### src/rtl/reg_file_arbiter_pkg.sv
// reg_file_arb_pkg: shared constants for the register-file arbiter.
//   - FSM state encoding (2-bit, legacy-compatible localparams)
//   - requester IDs (REQ_A / REQ_B)
//   - default read-valid watchdog limit
package reg_file_arb_pkg;

    localparam logic [1:0] ST_IDLE    = 2'd0;
    localparam logic [1:0] ST_ISSUE   = 2'd1;
    localparam logic [1:0] ST_WAIT_RD = 2'd2;
    localparam logic [1:0] ST_RESP    = 2'd3;

    localparam logic REQ_A = 1'b0;
    localparam logic REQ_B = 1'b1;

    localparam int DEF_TIMEOUT_CYCLES = 8;

endpackage

### src/rtl/reg_file_arbiter_if.sv
// reg_file_arbiter_if: bundles both requester ports and the register-file
// port of the arbiter.
//   slave  : arbiter side (takes requests, drives the register file)
//   master : environment side (requesters + register file)
//
// Handshake: a requester raises xREQ with xWR/xADDR/xWDATA stable and holds
// it until it sees the one-cycle xDONE pulse, then drops xREQ on that edge.
// xRDATA/xERR are meaningful only while xDONE=1. Towards the register file,
// RF_R_EN/RF_W_EN are single-cycle strobes; a read completes when the file
// raises RF_RD_VALID with RF_RDATA (there is no back-pressure on either side).
interface reg_file_arbiter_if #(
    parameter int DATA_WIDTH   = 8,
    parameter int ADDRESS_BITS = 4
);
    logic                    A_REQ;
    logic                    A_WR;
    logic [ADDRESS_BITS-1:0] A_ADDR;
    logic [DATA_WIDTH-1:0]   A_WDATA;
    logic [DATA_WIDTH-1:0]   A_RDATA;
    logic                    A_DONE;
    logic                    A_ERR;

    logic                    B_REQ;
    logic                    B_WR;
    logic [ADDRESS_BITS-1:0] B_ADDR;
    logic [DATA_WIDTH-1:0]   B_WDATA;
    logic [DATA_WIDTH-1:0]   B_RDATA;
    logic                    B_DONE;
    logic                    B_ERR;

    logic                    RF_R_EN;
    logic                    RF_W_EN;
    logic [ADDRESS_BITS-1:0] RF_ADDR;
    logic [DATA_WIDTH-1:0]   RF_WDATA;
    logic [DATA_WIDTH-1:0]   RF_RDATA;
    logic                    RF_RD_VALID;

    logic                    BUSY;

    modport slave (
        input  A_REQ, A_WR, A_ADDR, A_WDATA,
        output A_RDATA, A_DONE, A_ERR,
        input  B_REQ, B_WR, B_ADDR, B_WDATA,
        output B_RDATA, B_DONE, B_ERR,
        output RF_R_EN, RF_W_EN, RF_ADDR, RF_WDATA,
        input  RF_RDATA, RF_RD_VALID,
        output BUSY
    );

    modport master (
        output A_REQ, A_WR, A_ADDR, A_WDATA,
        input  A_RDATA, A_DONE, A_ERR,
        output B_REQ, B_WR, B_ADDR, B_WDATA,
        input  B_RDATA, B_DONE, B_ERR,
        input  RF_R_EN, RF_W_EN, RF_ADDR, RF_WDATA,
        output RF_RDATA, RF_RD_VALID,
        input  BUSY
    );

endinterface

### src/rtl/reg_file_arbiter_rr_arb2.sv
// rr_arb2: two-input round-robin grant with a last-served pointer.
//   clk, rst  : clock, asynchronous active-high reset (pointer -> REQ_B)
//   req_a/b   : request inputs
//   update    : load the pointer with the current grant
//   grant     : at least one request present
//   grant_id  : winning requester (REQ_A / REQ_B)
//   last_srv  : current pointer value
module rr_arb2
    import reg_file_arb_pkg::*;
(
    input  logic clk,
    input  logic rst,
    input  logic req_a,
    input  logic req_b,
    input  logic update,
    output logic grant,
    output logic grant_id,
    output logic last_srv
);

    logic last_q;
    logic last_d;

    always_comb begin
        grant = req_a | req_b;
        if (req_a && req_b) begin
            // Tie: whoever was not served last wins.
            grant_id = (last_q == REQ_B) ? REQ_A : REQ_B;
        end else if (req_a) begin
            grant_id = REQ_A;
        end else begin
            grant_id = REQ_B;
        end
        last_d = update ? grant_id : last_q;
    end

    always_ff @(posedge clk or posedge rst) begin
        if (rst) begin
            last_q <= REQ_B;
        end else begin
            last_q <= last_d;
        end
    end

    assign last_srv = last_q;

endmodule

### src/rtl/reg_file_arbiter.sv
// reg_file_arbiter: shares one register file between requesters A and B.
// One command at a time is latched in IDLE, issued for a single cycle in
// ISSUE, completed in WAIT_RD for reads, and acknowledged with a one-cycle
// xDONE in RESP. All outputs are registered.
//   CLK, RST  : clock, asynchronous active-high reset
//   bus       : requester A/B ports, register-file port and BUSY
//   dbg_state : current FSM state (ST_* encoding)
// Optional macro RD_TIMEOUT_EN: adds a read-valid watchdog of TIMEOUT_CYCLES
// cycles in WAIT_RD that completes the read with xRDATA=0 and xERR=1.
module reg_file_arbiter
    import reg_file_arb_pkg::*;
#(
    parameter int DATA_WIDTH     = 8,
    parameter int ADDRESS_BITS   = 4,
    parameter int TIMEOUT_CYCLES = DEF_TIMEOUT_CYCLES
) (
    input  logic               CLK,
    input  logic               RST,
    reg_file_arbiter_if.slave  bus,
    output logic [1:0]         dbg_state
);

    logic [1:0]              state_q, state_d;
    logic                    owner_q, owner_d;
    logic                    wr_q, wr_d;
    logic                    rf_r_en_q, rf_r_en_d;
    logic                    rf_w_en_q, rf_w_en_d;
    logic [ADDRESS_BITS-1:0] rf_addr_q, rf_addr_d;
    logic [DATA_WIDTH-1:0]   rf_wdata_q, rf_wdata_d;
    logic [DATA_WIDTH-1:0]   a_rdata_q, a_rdata_d;
    logic [DATA_WIDTH-1:0]   b_rdata_q, b_rdata_d;
    logic                    a_done_q, a_done_d;
    logic                    b_done_q, b_done_d;
    logic                    busy_q, busy_d;

    logic grant, grant_id, arb_update, last_srv;

`ifdef RD_TIMEOUT_EN
    localparam int TW = $clog2(TIMEOUT_CYCLES + 1);
    logic [TW-1:0] tmo_cnt_q, tmo_cnt_d;
    logic          a_err_q, a_err_d;
    logic          b_err_q, b_err_d;
`endif

    rr_arb2 u_arb (
        .clk      (CLK),
        .rst      (RST),
        .req_a    (bus.A_REQ),
        .req_b    (bus.B_REQ),
        .update   (arb_update),
        .grant    (grant),
        .grant_id (grant_id),
        .last_srv (last_srv)
    );

    always_comb begin
        state_d    = state_q;
        owner_d    = owner_q;
        wr_d       = wr_q;
        rf_r_en_d  = 1'b0;
        rf_w_en_d  = 1'b0;
        rf_addr_d  = '0;
        rf_wdata_d = '0;
        a_rdata_d  = a_rdata_q;
        b_rdata_d  = b_rdata_q;
        a_done_d   = 1'b0;
        b_done_d   = 1'b0;
        arb_update = 1'b0;
`ifdef RD_TIMEOUT_EN
        tmo_cnt_d  = '0;
        a_err_d    = 1'b0;
        b_err_d    = 1'b0;
`endif
        case (state_q)
            ST_IDLE: begin
                if (grant) begin
                    // Enables and address are registered here so they are on
                    // the register-file port for exactly the ISSUE cycle.
                    owner_d    = grant_id;
                    wr_d       = (grant_id == REQ_B) ? bus.B_WR    : bus.A_WR;
                    rf_addr_d  = (grant_id == REQ_B) ? bus.B_ADDR  : bus.A_ADDR;
                    rf_wdata_d = (grant_id == REQ_B) ? bus.B_WDATA : bus.A_WDATA;
                    rf_w_en_d  = wr_d;
                    rf_r_en_d  = !wr_d;
                    arb_update = bus.A_REQ && bus.B_REQ;
                    state_d    = ST_ISSUE;
                end
            end
            ST_ISSUE: begin
                if (wr_q) begin
                    state_d  = ST_RESP;
                    a_done_d = (owner_q == REQ_A);
                    b_done_d = (owner_q == REQ_B);
                end else begin
                    state_d = ST_WAIT_RD;
                end
            end
            ST_WAIT_RD: begin
                if (bus.RF_RD_VALID) begin
                    state_d  = ST_RESP;
                    a_done_d = (owner_q == REQ_A);
                    b_done_d = (owner_q == REQ_B);
                    if (owner_q == REQ_A) a_rdata_d = bus.RF_RDATA;
                    else                  b_rdata_d = bus.RF_RDATA;
                end
`ifdef RD_TIMEOUT_EN
                else if (tmo_cnt_q == TW'(TIMEOUT_CYCLES - 1)) begin
                    // Last allowed WAIT_RD cycle without valid: give up.
                    state_d  = ST_RESP;
                    a_done_d = (owner_q == REQ_A);
                    b_done_d = (owner_q == REQ_B);
                    a_err_d  = (owner_q == REQ_A);
                    b_err_d  = (owner_q == REQ_B);
                    if (owner_q == REQ_A) a_rdata_d = '0;
                    else                  b_rdata_d = '0;
                end else begin
                    tmo_cnt_d = tmo_cnt_q + 1'b1;
                end
`endif
            end
            default: begin
                state_d = ST_IDLE;
            end
        endcase
        busy_d = (state_d != ST_IDLE);
    end

    always_ff @(posedge CLK or posedge RST) begin
        if (RST) begin
            state_q    <= ST_IDLE;
            owner_q    <= REQ_A;
            wr_q       <= 1'b0;
            rf_r_en_q  <= 1'b0;
            rf_w_en_q  <= 1'b0;
            rf_addr_q  <= '0;
            rf_wdata_q <= '0;
            a_rdata_q  <= '0;
            b_rdata_q  <= '0;
            a_done_q   <= 1'b0;
            b_done_q   <= 1'b0;
            busy_q     <= 1'b0;
`ifdef RD_TIMEOUT_EN
            tmo_cnt_q  <= '0;
            a_err_q    <= 1'b0;
            b_err_q    <= 1'b0;
`endif
        end else begin
            state_q    <= state_d;
            owner_q    <= owner_d;
            wr_q       <= wr_d;
            rf_r_en_q  <= rf_r_en_d;
            rf_w_en_q  <= rf_w_en_d;
            rf_addr_q  <= rf_addr_d;
            rf_wdata_q <= rf_wdata_d;
            a_rdata_q  <= a_rdata_d;
            b_rdata_q  <= b_rdata_d;
            a_done_q   <= a_done_d;
            b_done_q   <= b_done_d;
            busy_q     <= busy_d;
`ifdef RD_TIMEOUT_EN
            tmo_cnt_q  <= tmo_cnt_d;
            a_err_q    <= a_err_d;
            b_err_q    <= b_err_d;
`endif
        end
    end

    assign bus.RF_R_EN  = rf_r_en_q;
    assign bus.RF_W_EN  = rf_w_en_q;
    assign bus.RF_ADDR  = rf_addr_q;
    assign bus.RF_WDATA = rf_wdata_q;
    assign bus.A_RDATA  = a_rdata_q;
    assign bus.B_RDATA  = b_rdata_q;
    assign bus.A_DONE   = a_done_q;
    assign bus.B_DONE   = b_done_q;
    assign bus.BUSY     = busy_q;
    assign dbg_state    = state_q;
`ifdef RD_TIMEOUT_EN
    assign bus.A_ERR    = a_err_q;
    assign bus.B_ERR    = b_err_q;
`else
    assign bus.A_ERR    = 1'b0;
    assign bus.B_ERR    = 1'b0;
`endif

endmodule
### src/flat_wrapper.sv
// flat-port wrapper written by rule: the top's interface ports become plain ports
module reg_file_arbiter_flat import reg_file_arb_pkg::*;
#(
    parameter int DATA_WIDTH     = 8,
    parameter int ADDRESS_BITS   = 4,
    parameter int TIMEOUT_CYCLES = DEF_TIMEOUT_CYCLES
)
  (CLK, RST, dbg_state, bus_A_REQ, bus_A_WR, bus_A_ADDR, bus_A_WDATA, bus_A_RDATA, bus_A_DONE, bus_A_ERR, bus_B_REQ, bus_B_WR, bus_B_ADDR, bus_B_WDATA, bus_B_RDATA, bus_B_DONE, bus_B_ERR, bus_RF_R_EN, bus_RF_W_EN, bus_RF_ADDR, bus_RF_WDATA, bus_RF_RDATA, bus_RF_RD_VALID, bus_BUSY);
  reg_file_arbiter_if #(.DATA_WIDTH(DATA_WIDTH), .ADDRESS_BITS(ADDRESS_BITS)) bus_i ();
  input  logic CLK;
  input  logic RST;
  output logic [1:0] dbg_state;
  input wire logic [$bits(bus_i.A_REQ)-1:0] bus_A_REQ;
  input wire logic [$bits(bus_i.A_WR)-1:0] bus_A_WR;
  input wire logic [$bits(bus_i.A_ADDR)-1:0] bus_A_ADDR;
  input wire logic [$bits(bus_i.A_WDATA)-1:0] bus_A_WDATA;
  output wire logic [$bits(bus_i.A_RDATA)-1:0] bus_A_RDATA;
  output wire logic [$bits(bus_i.A_DONE)-1:0] bus_A_DONE;
  output wire logic [$bits(bus_i.A_ERR)-1:0] bus_A_ERR;
  input wire logic [$bits(bus_i.B_REQ)-1:0] bus_B_REQ;
  input wire logic [$bits(bus_i.B_WR)-1:0] bus_B_WR;
  input wire logic [$bits(bus_i.B_ADDR)-1:0] bus_B_ADDR;
  input wire logic [$bits(bus_i.B_WDATA)-1:0] bus_B_WDATA;
  output wire logic [$bits(bus_i.B_RDATA)-1:0] bus_B_RDATA;
  output wire logic [$bits(bus_i.B_DONE)-1:0] bus_B_DONE;
  output wire logic [$bits(bus_i.B_ERR)-1:0] bus_B_ERR;
  output wire logic [$bits(bus_i.RF_R_EN)-1:0] bus_RF_R_EN;
  output wire logic [$bits(bus_i.RF_W_EN)-1:0] bus_RF_W_EN;
  output wire logic [$bits(bus_i.RF_ADDR)-1:0] bus_RF_ADDR;
  output wire logic [$bits(bus_i.RF_WDATA)-1:0] bus_RF_WDATA;
  input wire logic [$bits(bus_i.RF_RDATA)-1:0] bus_RF_RDATA;
  input wire logic [$bits(bus_i.RF_RD_VALID)-1:0] bus_RF_RD_VALID;
  output wire logic [$bits(bus_i.BUSY)-1:0] bus_BUSY;
  assign bus_i.A_REQ = bus_A_REQ;
  assign bus_i.A_WR = bus_A_WR;
  assign bus_i.A_ADDR = bus_A_ADDR;
  assign bus_i.A_WDATA = bus_A_WDATA;
  assign bus_A_RDATA = bus_i.A_RDATA;
  assign bus_A_DONE = bus_i.A_DONE;
  assign bus_A_ERR = bus_i.A_ERR;
  assign bus_i.B_REQ = bus_B_REQ;
  assign bus_i.B_WR = bus_B_WR;
  assign bus_i.B_ADDR = bus_B_ADDR;
  assign bus_i.B_WDATA = bus_B_WDATA;
  assign bus_B_RDATA = bus_i.B_RDATA;
  assign bus_B_DONE = bus_i.B_DONE;
  assign bus_B_ERR = bus_i.B_ERR;
  assign bus_RF_R_EN = bus_i.RF_R_EN;
  assign bus_RF_W_EN = bus_i.RF_W_EN;
  assign bus_RF_ADDR = bus_i.RF_ADDR;
  assign bus_RF_WDATA = bus_i.RF_WDATA;
  assign bus_i.RF_RDATA = bus_RF_RDATA;
  assign bus_i.RF_RD_VALID = bus_RF_RD_VALID;
  assign bus_BUSY = bus_i.BUSY;
  reg_file_arbiter #(.DATA_WIDTH(DATA_WIDTH), .ADDRESS_BITS(ADDRESS_BITS), .TIMEOUT_CYCLES(TIMEOUT_CYCLES)) u_core (.CLK(CLK), .RST(RST), .bus(bus_i), .dbg_state(dbg_state));
endmodule
### config.mk
export PLATFORM = asap7
export DESIGN_NAME = reg_file_arbiter_flat
export DESIGN_NICKNAME = d
export VERILOG_FILES = /design/src/rtl/reg_file_arbiter_pkg.sv /design/src/rtl/reg_file_arbiter_if.sv /design/src/rtl/reg_file_arbiter_rr_arb2.sv /design/src/rtl/reg_file_arbiter.sv /design/src/flat_wrapper.sv
export SDC_FILE = /design/constraint.sdc
export NUM_CORES = 1
export LEC_CHECK = 0
export ABC_CLOCK_PERIOD_IN_PS = 285
export BUFFER_PORTS_ARGS = -buffer_cell BUFx3_ASAP7_75t_R
export CORE_ASPECT_RATIO = 0.7
export CORE_MARGIN = 0.5
export CORE_UTILIZATION = 30
export CORNER = WC
export CTS_CLUSTER_SIZE = 30
export DETAILED_ROUTE_END_ITERATION = 6
export GPL_TIMING_DRIVEN = 0
export SETUP_SLACK_MARGIN = 5.0
export SYNTH_ARGS = -nofsm -noshare
export SYNTH_HDL_FRONTEND = slang
export SYNTH_SLANG_ARGS = --single-unit
### constraint.sdc
# times in ps, capacitances in fF
create_clock -name CLK -period 285 [get_ports CLK]
set_input_delay 71.25 -clock CLK [delete_from_list [all_inputs] [get_ports CLK]]
set_output_delay 71.25 -clock CLK [all_outputs]
set_load 0.5 [all_outputs]
==> impl_metrics.csv, run 1 <==
group,metric,value,unit
logic_synthesis,ys.flop_type,"DFFASRHQNx1",
logic_synthesis,synth_area,27.60,um2
logic_synthesis,ys_types,25,
clock_network,cts_root_buf,"BUFx4",
detailed_routing,routedWlPerCell,1.479,um
floorplan,rows,29,
power_and_ir_drop,power_density,15430,mW/mm2
sta,rsz0062_at_grt,"yes",
cells_and_area,num_antenna_cells,0,
cells_and_area,final_util,0.4716,
min_path,min_from,"bus_B_WR",
critical_path,setup.worst_path.end_class,"primary output",
cells_and_area,syn_to_final_growth,52.46,%
power_and_ir_drop,p_total,0.0006491,W
placement,numPortBuffers,73,
sta,final_hold_viol_count,0,
clock_network,h-tree-depth,2,
detailed_routing,drc,0,
critical_path,rr_worst_depth,5,
min_path,hold_path_depth,3,
sta,tightest_slew,258.8,ps
floorplan,core,89.22,um2
logic_synthesis,synth-seq-cells,38,
critical_path,cp_common_cell,"BUFx6f",
placement,placedCellCount,364,
critical_path,r2r_slack,-32,ps
power_and_ir_drop,p_leak,467.4,nW
cells_and_area,stdcell_count,409,
floorplan,start_util,0.3094,
cells_and_area,drive_above_1_share,0.5271,
clock_network,numCtsBuffers,5,
grt,overflow,0,
logic_synthesis,synthCells,195,
logic_synthesis,yosysTopAreaCellShare,0.5219,
cells_and_area,fill_cells,500,
detailed_routing,wl,605,um
placement,place_ws,-31.02,ps
logic_synthesis,synth.largest_area_cell,"DFFASRHQNx1",
sta,min_period_over_period,1.164,
critical_path,crit_slowest_cell,"DFFASRHQNx1",
min_path,hold_path_class,"input port to flop",
logic_synthesis,ys_warn_count,1,
logic_synthesis,ys_seq_area_frac,0.5219,
sta,fmax,3015,MHz
placement,gp_congestion,0.5720,
flow_run,cap_viol_max_count,0,
critical_path,crit_chain,"INVx2 > BUFx6f > BUFx6f",
grt,grt_pass1_wl,969,um
sta,setup_slack,-46.70,ps
clock_network,clockBufferDepth,2,
detailed_routing,antenna_left,0,
clock_network,clk_pin_slew,35,ps
sta,finClkSkew,6.215,ps
critical_path,r2r-start,"u_core.dbg_state[1]",
critical_path,path_buf_inv,3,
detailed_routing,drt_iter0_drc,52,
clock_network,cts_tree,"built",
grt,grt_max_degree,39,
critical_path,required,214,ps
clock_network,clock_latency,80,ps
sta,slew_headroom,0.1912,
critical_path,max_stage_delay,105,ps
sta,report.final.slew_viol_count,0,
cells_and_area,multiInputGateArea,9.812,um2
clock_network,cts.sinks,38,
sta,final.min_clock_period,331.7,ps
detailed_routing,drt-pass1-iter-count,4,
floorplan,fp.dieH,9.025,um
critical_path,critical_path_arrival,260,ps
placement,dpl.hpwl,437.5,um
floorplan,die_w,12.46,um
critical_path,startpoint_type,"flop",
grt,grt_use_total,0.06967,
sta,setup_viol,54,
cells_and_area,fin_nets,390,
clock_network,cts_hold_buffers,0,
floorplan,io_pins,76,
detailed_routing,via_per_inst,5.655,
critical_path,critPathMaxFanout,5,
logic_synthesis,synth.avg_cell_area,0.1415,um2
status,status,"finished, violations left",
power_and_ir_drop,ir_drop,3.851,mV
status,violations,"negative setup slack",
min_path,holdPathEnd,"u_core.bus.RF_R_EN",
critical_path,r2r_end,"u_core.wr_q",
logic_synthesis,yosys-top-cells-area,"DFFASRHQNx1 52%, OA21x2 13%, INVx1 7.6%",
logic_synthesis,synthArstFlopShare,1.000,
critical_path,crit_type,"flop to primary output",
cells_and_area,regArea,14.41,um2
grt,first_global_vias,2197,
critical_path,crit_family,"flip-flops",
detailed_routing,vias,2313,
floorplan,die-area,112.5,um2
## registers in the layout, summed over array words and instances (netlist names), 2 cells and up
name                 cells
u_core.bus.A_RDATA       8
u_core.bus.B_RDATA       8
u_core.bus.RF_WDATA      8
u_core.bus.RF_ADDR       4
u_core.dbg_state         2
## placed cells by master (no fill, tap or decap), drive strengths merged
cell type / synthesis / layout
AND2: 1 / 1
AND3: 15 / 15
AND4: 3 / 3
AND5: 8 / 8
AOI21: 9 / 9
BUF: 16 / 134
DFFASRHQN: 38 / 38
INV: 49 / 49
NAND2: 1 / 1
NOR3: 1 / 1
OA21: 36 / 36
OA211: 1 / 1
OA31: 1 / 1
OR2: 2 / 2
OR3: 1 / 1
OR4: 1 / 1
OR5: 8 / 8
TIEHI: 1 / 38
TIELO: 1 / 2
XNOR2: 1 / 1
XOR2: 1 / 1
## final cells by class
type,count,area share
sequential,38,0.3423
multi-input combinational,90,0.2332
timing repair buffer,111,0.2270
buffer,16,0.04054
inverter,49,0.05336
tie,40,0.04158
tap,58,0.04019
clock buffer,7,0.02183
## metrics by stage
step	hold slack (ps)	TNS, ps	instance area, um2
2_1_floorplan	81.21	-101.0	29.32
4_1_cts	34.80	-809.4	41.16
3_3_place_gp	84.61	-458.9	37.40
5_1_grt	33.68	-1472	42.08
6_report	36.16	-936.2	42.08
3_5_place_dp	85.00	-475.7	37.40
## metal layers
metal	wire, um	GRT usage
M7	0	0
M6	0	0
M5	37	0.03427
M4	44	0.02142
M3	282	0.1334
M2	241	0.1537
## cells by family after synthesis
| kind of cell | Yosys count | share of synthesized area |
|---|---|---|
| DFF | 38 | 0.5219 |
| buffers and inverters | 65 | 0.1278 |
| other | 2 | 0.003170 |
| xor gates and xnor gates | 2 | 0.01162 |
| AOI/OAI and AO/OA | 47 | 0.1833 |
| and+or+nand+nor | 41 | 0.1521 |
## worst max-delay path by stage
stage | to | start | slack (ps) | depth (start not counted)
after floorplan | u_core.wr_q | u_core.dbg_state[0] | -19 | 4
after global placement | u_core.wr_q | u_core.dbg_state[0] | -31 | 4
after detailed placement | u_core.wr_q | u_core.dbg_state[0] | -31 | 4
after CTS | dbg_state[0] | u_core.dbg_state[0] | -46 | 3
after global routing | dbg_state[0] | u_core.dbg_state[0] | -54 | 3
final | dbg_state[1] | u_core.dbg_state[1] | -47 | 3
## worst reg2reg max path, stage delays in order (launching register included)
cell         delay (ps)
DFFASRHQNx1         105
BUFx3                42
OA211x2              55
BUFx6f               36
OR2x2                38
OA31x2               39
## power by group
part / internal, W / switching (W) / leakage (nW)
Sequential: 0.000186 / 0.0000191 / 89.6
Combinational: 0.000218 / 0.000139 / 361
Clock: 0.0000477 / 0.0000386 / 16.7
## synthesized netlist by cell type, types with 2 or more instances
master	n
AND3x1	15
AND4x1	2
AND5x1	8
AOI21x1	9
BUFx2	10
BUFx3	4
BUFx6f	2
DFFASRHQNx1	38
INVx1	48
OA21x2	36
OR2x2	2
OR5x1	8
## timing repair
| item | in CTS | in global routing |
|---|---|---|
| pin swaps | 8 | 6 |
| endpoints found under the hold margin | 0 | 0 |
| setup buffers | 26 | 11 |
| gates resized for setup | 24 | 5 |
| endpoints found under the setup margin | 67 | 71 |
| gates cloned | 2 | 0 |
Note: power is estimated with default switching activity, not from simulation.
==> run 2, diff against run 1 <==
--- a/config.mk
+++ b/config.mk
@@ -18,3 +18,4 @@
 export SYNTH_ARGS = -nofsm -noshare
 export SYNTH_HDL_FRONTEND = slang
 export SYNTH_SLANG_ARGS = --single-unit
+export TNS_END_PERCENT = 5
==> run 2 against run 1 <==
Against the previous run: the flow still finishes with violations (negative setup slack); final cell count shrank 6.6%; utilization is 3.2 points lower; clock skew down 1.4 ps; clock power about the same; sequential share of layout area up 2.5 points; combinational power shrank 20%; first-iteration DRC count up 5.8%; count of clock-buffer cells in the layout increased by 1; hold slack lost 0.70 ps; critical endpoint unchanged; largest power group unchanged.
==> impl_metrics.csv, run 2 (synthesis gave the netlist of run 1 again) <==
group,metric,value,unit
clock_network,numCtsBuffers,5,
placement,place_ws,-39.50,ps
clock_network,cts.sinks,38,
grt,first_global_vias,2030,
cells_and_area,stdcell_count,382,
sta,setup_slack,-49.32,ps
sta,final_hold_viol_count,0,
cells_and_area,num_antenna_cells,0,
clock_network,clockBufferDepth,2,
detailed_routing,routedWlPerCell,1.469,um
detailed_routing,antenna_left,0,
cells_and_area,fill_cells,502,
sta,tightest_slew,254.4,ps
clock_network,cts_tree,"built",
sta,finClkSkew,4.795,ps
critical_path,setup.worst_path.end_class,"primary output",
detailed_routing,wl,561,um
detailed_routing,drt-pass1-iter-count,2,
status,status,"finished, violations left",
floorplan,die-area,112.5,um2
floorplan,rows,29,
critical_path,critPathMaxFanout,4,
grt,grt_use_total,0.06405,
power_and_ir_drop,power_density,14800,mW/mm2
placement,placedCellCount,364,
critical_path,crit_type,"flop to primary output",
flow_run,cap_viol_max_count,0,
critical_path,startpoint_type,"flop",
placement,gp_congestion,0.5604,
grt,grt_max_degree,39,
cells_and_area,fin_nets,362,
clock_network,clk_pin_slew,33,ps
sta,rsz0062_at_grt,"yes",
min_path,hold_path_class,"input port to flop",
power_and_ir_drop,p_int,0.0003994,W
power_and_ir_drop,p_seq_frac,0.358,
power_and_ir_drop,p_leak,413.9,nW
placement,dpl.hpwl,426.1,um
sta,report.final.slew_viol_count,0,
floorplan,die_w,12.46,um
detailed_routing,drc,0,
sta,fmax,2991,MHz
sta,setup_viol,51,
critical_path,required,214,ps
sta,final.min_clock_period,334.3,ps
sta,slew_headroom,0.2050,
detailed_routing,vias,2134,
sta,fin_tns_setup,-1152,ps
floorplan,core,89.22,um2
floorplan,io_pins,76,
grt,overflow,0,
power_and_ir_drop,p_switching,0.0001806,W
placement,numPortBuffers,73,
cells_and_area,final_cell_mix,"81 x BUFx3, 45 x INVx1, 38 x DFFASRHQNx1, 38 x TIEHIx1, 36 x OA21x2",
floorplan,fp.dieH,9.025,um
power_and_ir_drop,clockPowerShare,0.149,
clock_network,cts_root_buf,"BUFx4",
cells_and_area,syn_to_final_growth,42.05,%
power_and_ir_drop,ir_drop,3.639,mV
clock_network,clock_latency,79,ps
detailed_routing,drt_iter0_drc,55,
sta,min_period_over_period,1.173,
critical_path,critical_path_arrival,263,ps
power_and_ir_drop,pwr-share-comb,0.493,
detailed_routing,via_per_inst,5.586,
floorplan,start_util,0.3094,
status,violations,"negative setup slack",
power_and_ir_drop,swShare,0.3112,
grt,grt_pass1_wl,885,um
clock_network,h-tree-depth,2,
cells_and_area,drive_above_1_share,0.4877,
cells_and_area,layout_commonest_cell,"BUFx3",
==> run 2: final cells by class <==
class / count / area, um2 / share of cell area
tap: 58 / 1.691 / 0.04314
tie: 40 / 1.750 / 0.04463
timing repair buffer: 83 / 7.159 / 0.1826
sequential: 38 / 14.41 / 0.3674
multi-input combinational: 90 / 9.623 / 0.2454
buffer: 16 / 1.385 / 0.03533
inverter: 49 / 2.231 / 0.05690
clock buffer: 8 / 0.9623 / 0.02454
==> run 2: power groups by stage <==
stage | Sequential [W] | Clock (W) | Combinational, W
after floorplan | 0.000211 | 0 | 0.000171
after global placement | 0.000215 | 0 | 0.000261
after detailed placement | 0.000215 | 0 | 0.000262
after CTS | 0.000207 | 0.0000889 | 0.000278
after global routing | 0.000211 | 0.0000925 | 0.000301
final | 0.000208 | 0.0000865 | 0.000286
==> run 2: path summary, 6_finish.rpt <==
path                       depth (start not counted)  slack (ps)                endpoint             startpoint
max                                                3         -49            dbg_state[1]    u_core.dbg_state[1]
max in group asynchronous                          2         123   u_core.u_arb.last_srv                    RST
max reg2reg                                        5         -39   u_core.bus.B_RDATA[3]    u_core.dbg_state[1]
min                                                3          35      u_core.bus.RF_R_EN               bus_B_WR
min in group asynchronous                          2          51  u_core.bus.RF_WDATA[0]                    RST
min reg2reg                                        1          85   u_core.bus.A_RDATA[6]  u_core.bus.A_RDATA[6]
==> run 2: what timing repair did <==
item,4_1_cts,5_1_grt
setup endpoints to repair,69,71
hold buffers,0,0
cloned,0,0
endpoints found under the hold margin,0,0
setup buffers,5,5
resized for setup,3,7
pin swaps,2,5
==> run 2: through the flow <==
step / hold WS (ps) / util / instance area, um2 / total power [W]
floorplan: 81.21 / - / 29.29 / 0.0003818
global placement: 85.26 / 0.4189 / 37.37 / 0.0004762
detailed placement: 86.07 / 0.4189 / 37.37 / 0.0004764
CTS: 33.23 / 0.4342 / 38.74 / 0.0005747
global route: 32.20 / 0.4395 / 39.21 / 0.0006041
finish: 35.45 / 0.4395 / 39.21 / 0.0005804
==> run 2: metal layers <==
metal	routed length [um]	track usage
M4	46	0.02360
M7	0	0
M6	0	0
M5	32	0.02639
M2	239	0.1532
M3	243	0.1131
==> run 2: worst max-delay path: stages, from the launching register on <==
cell and delay, ps:
DFFASRHQNx1 100, INVx1 26, BUFx3 33, BUFx3 25
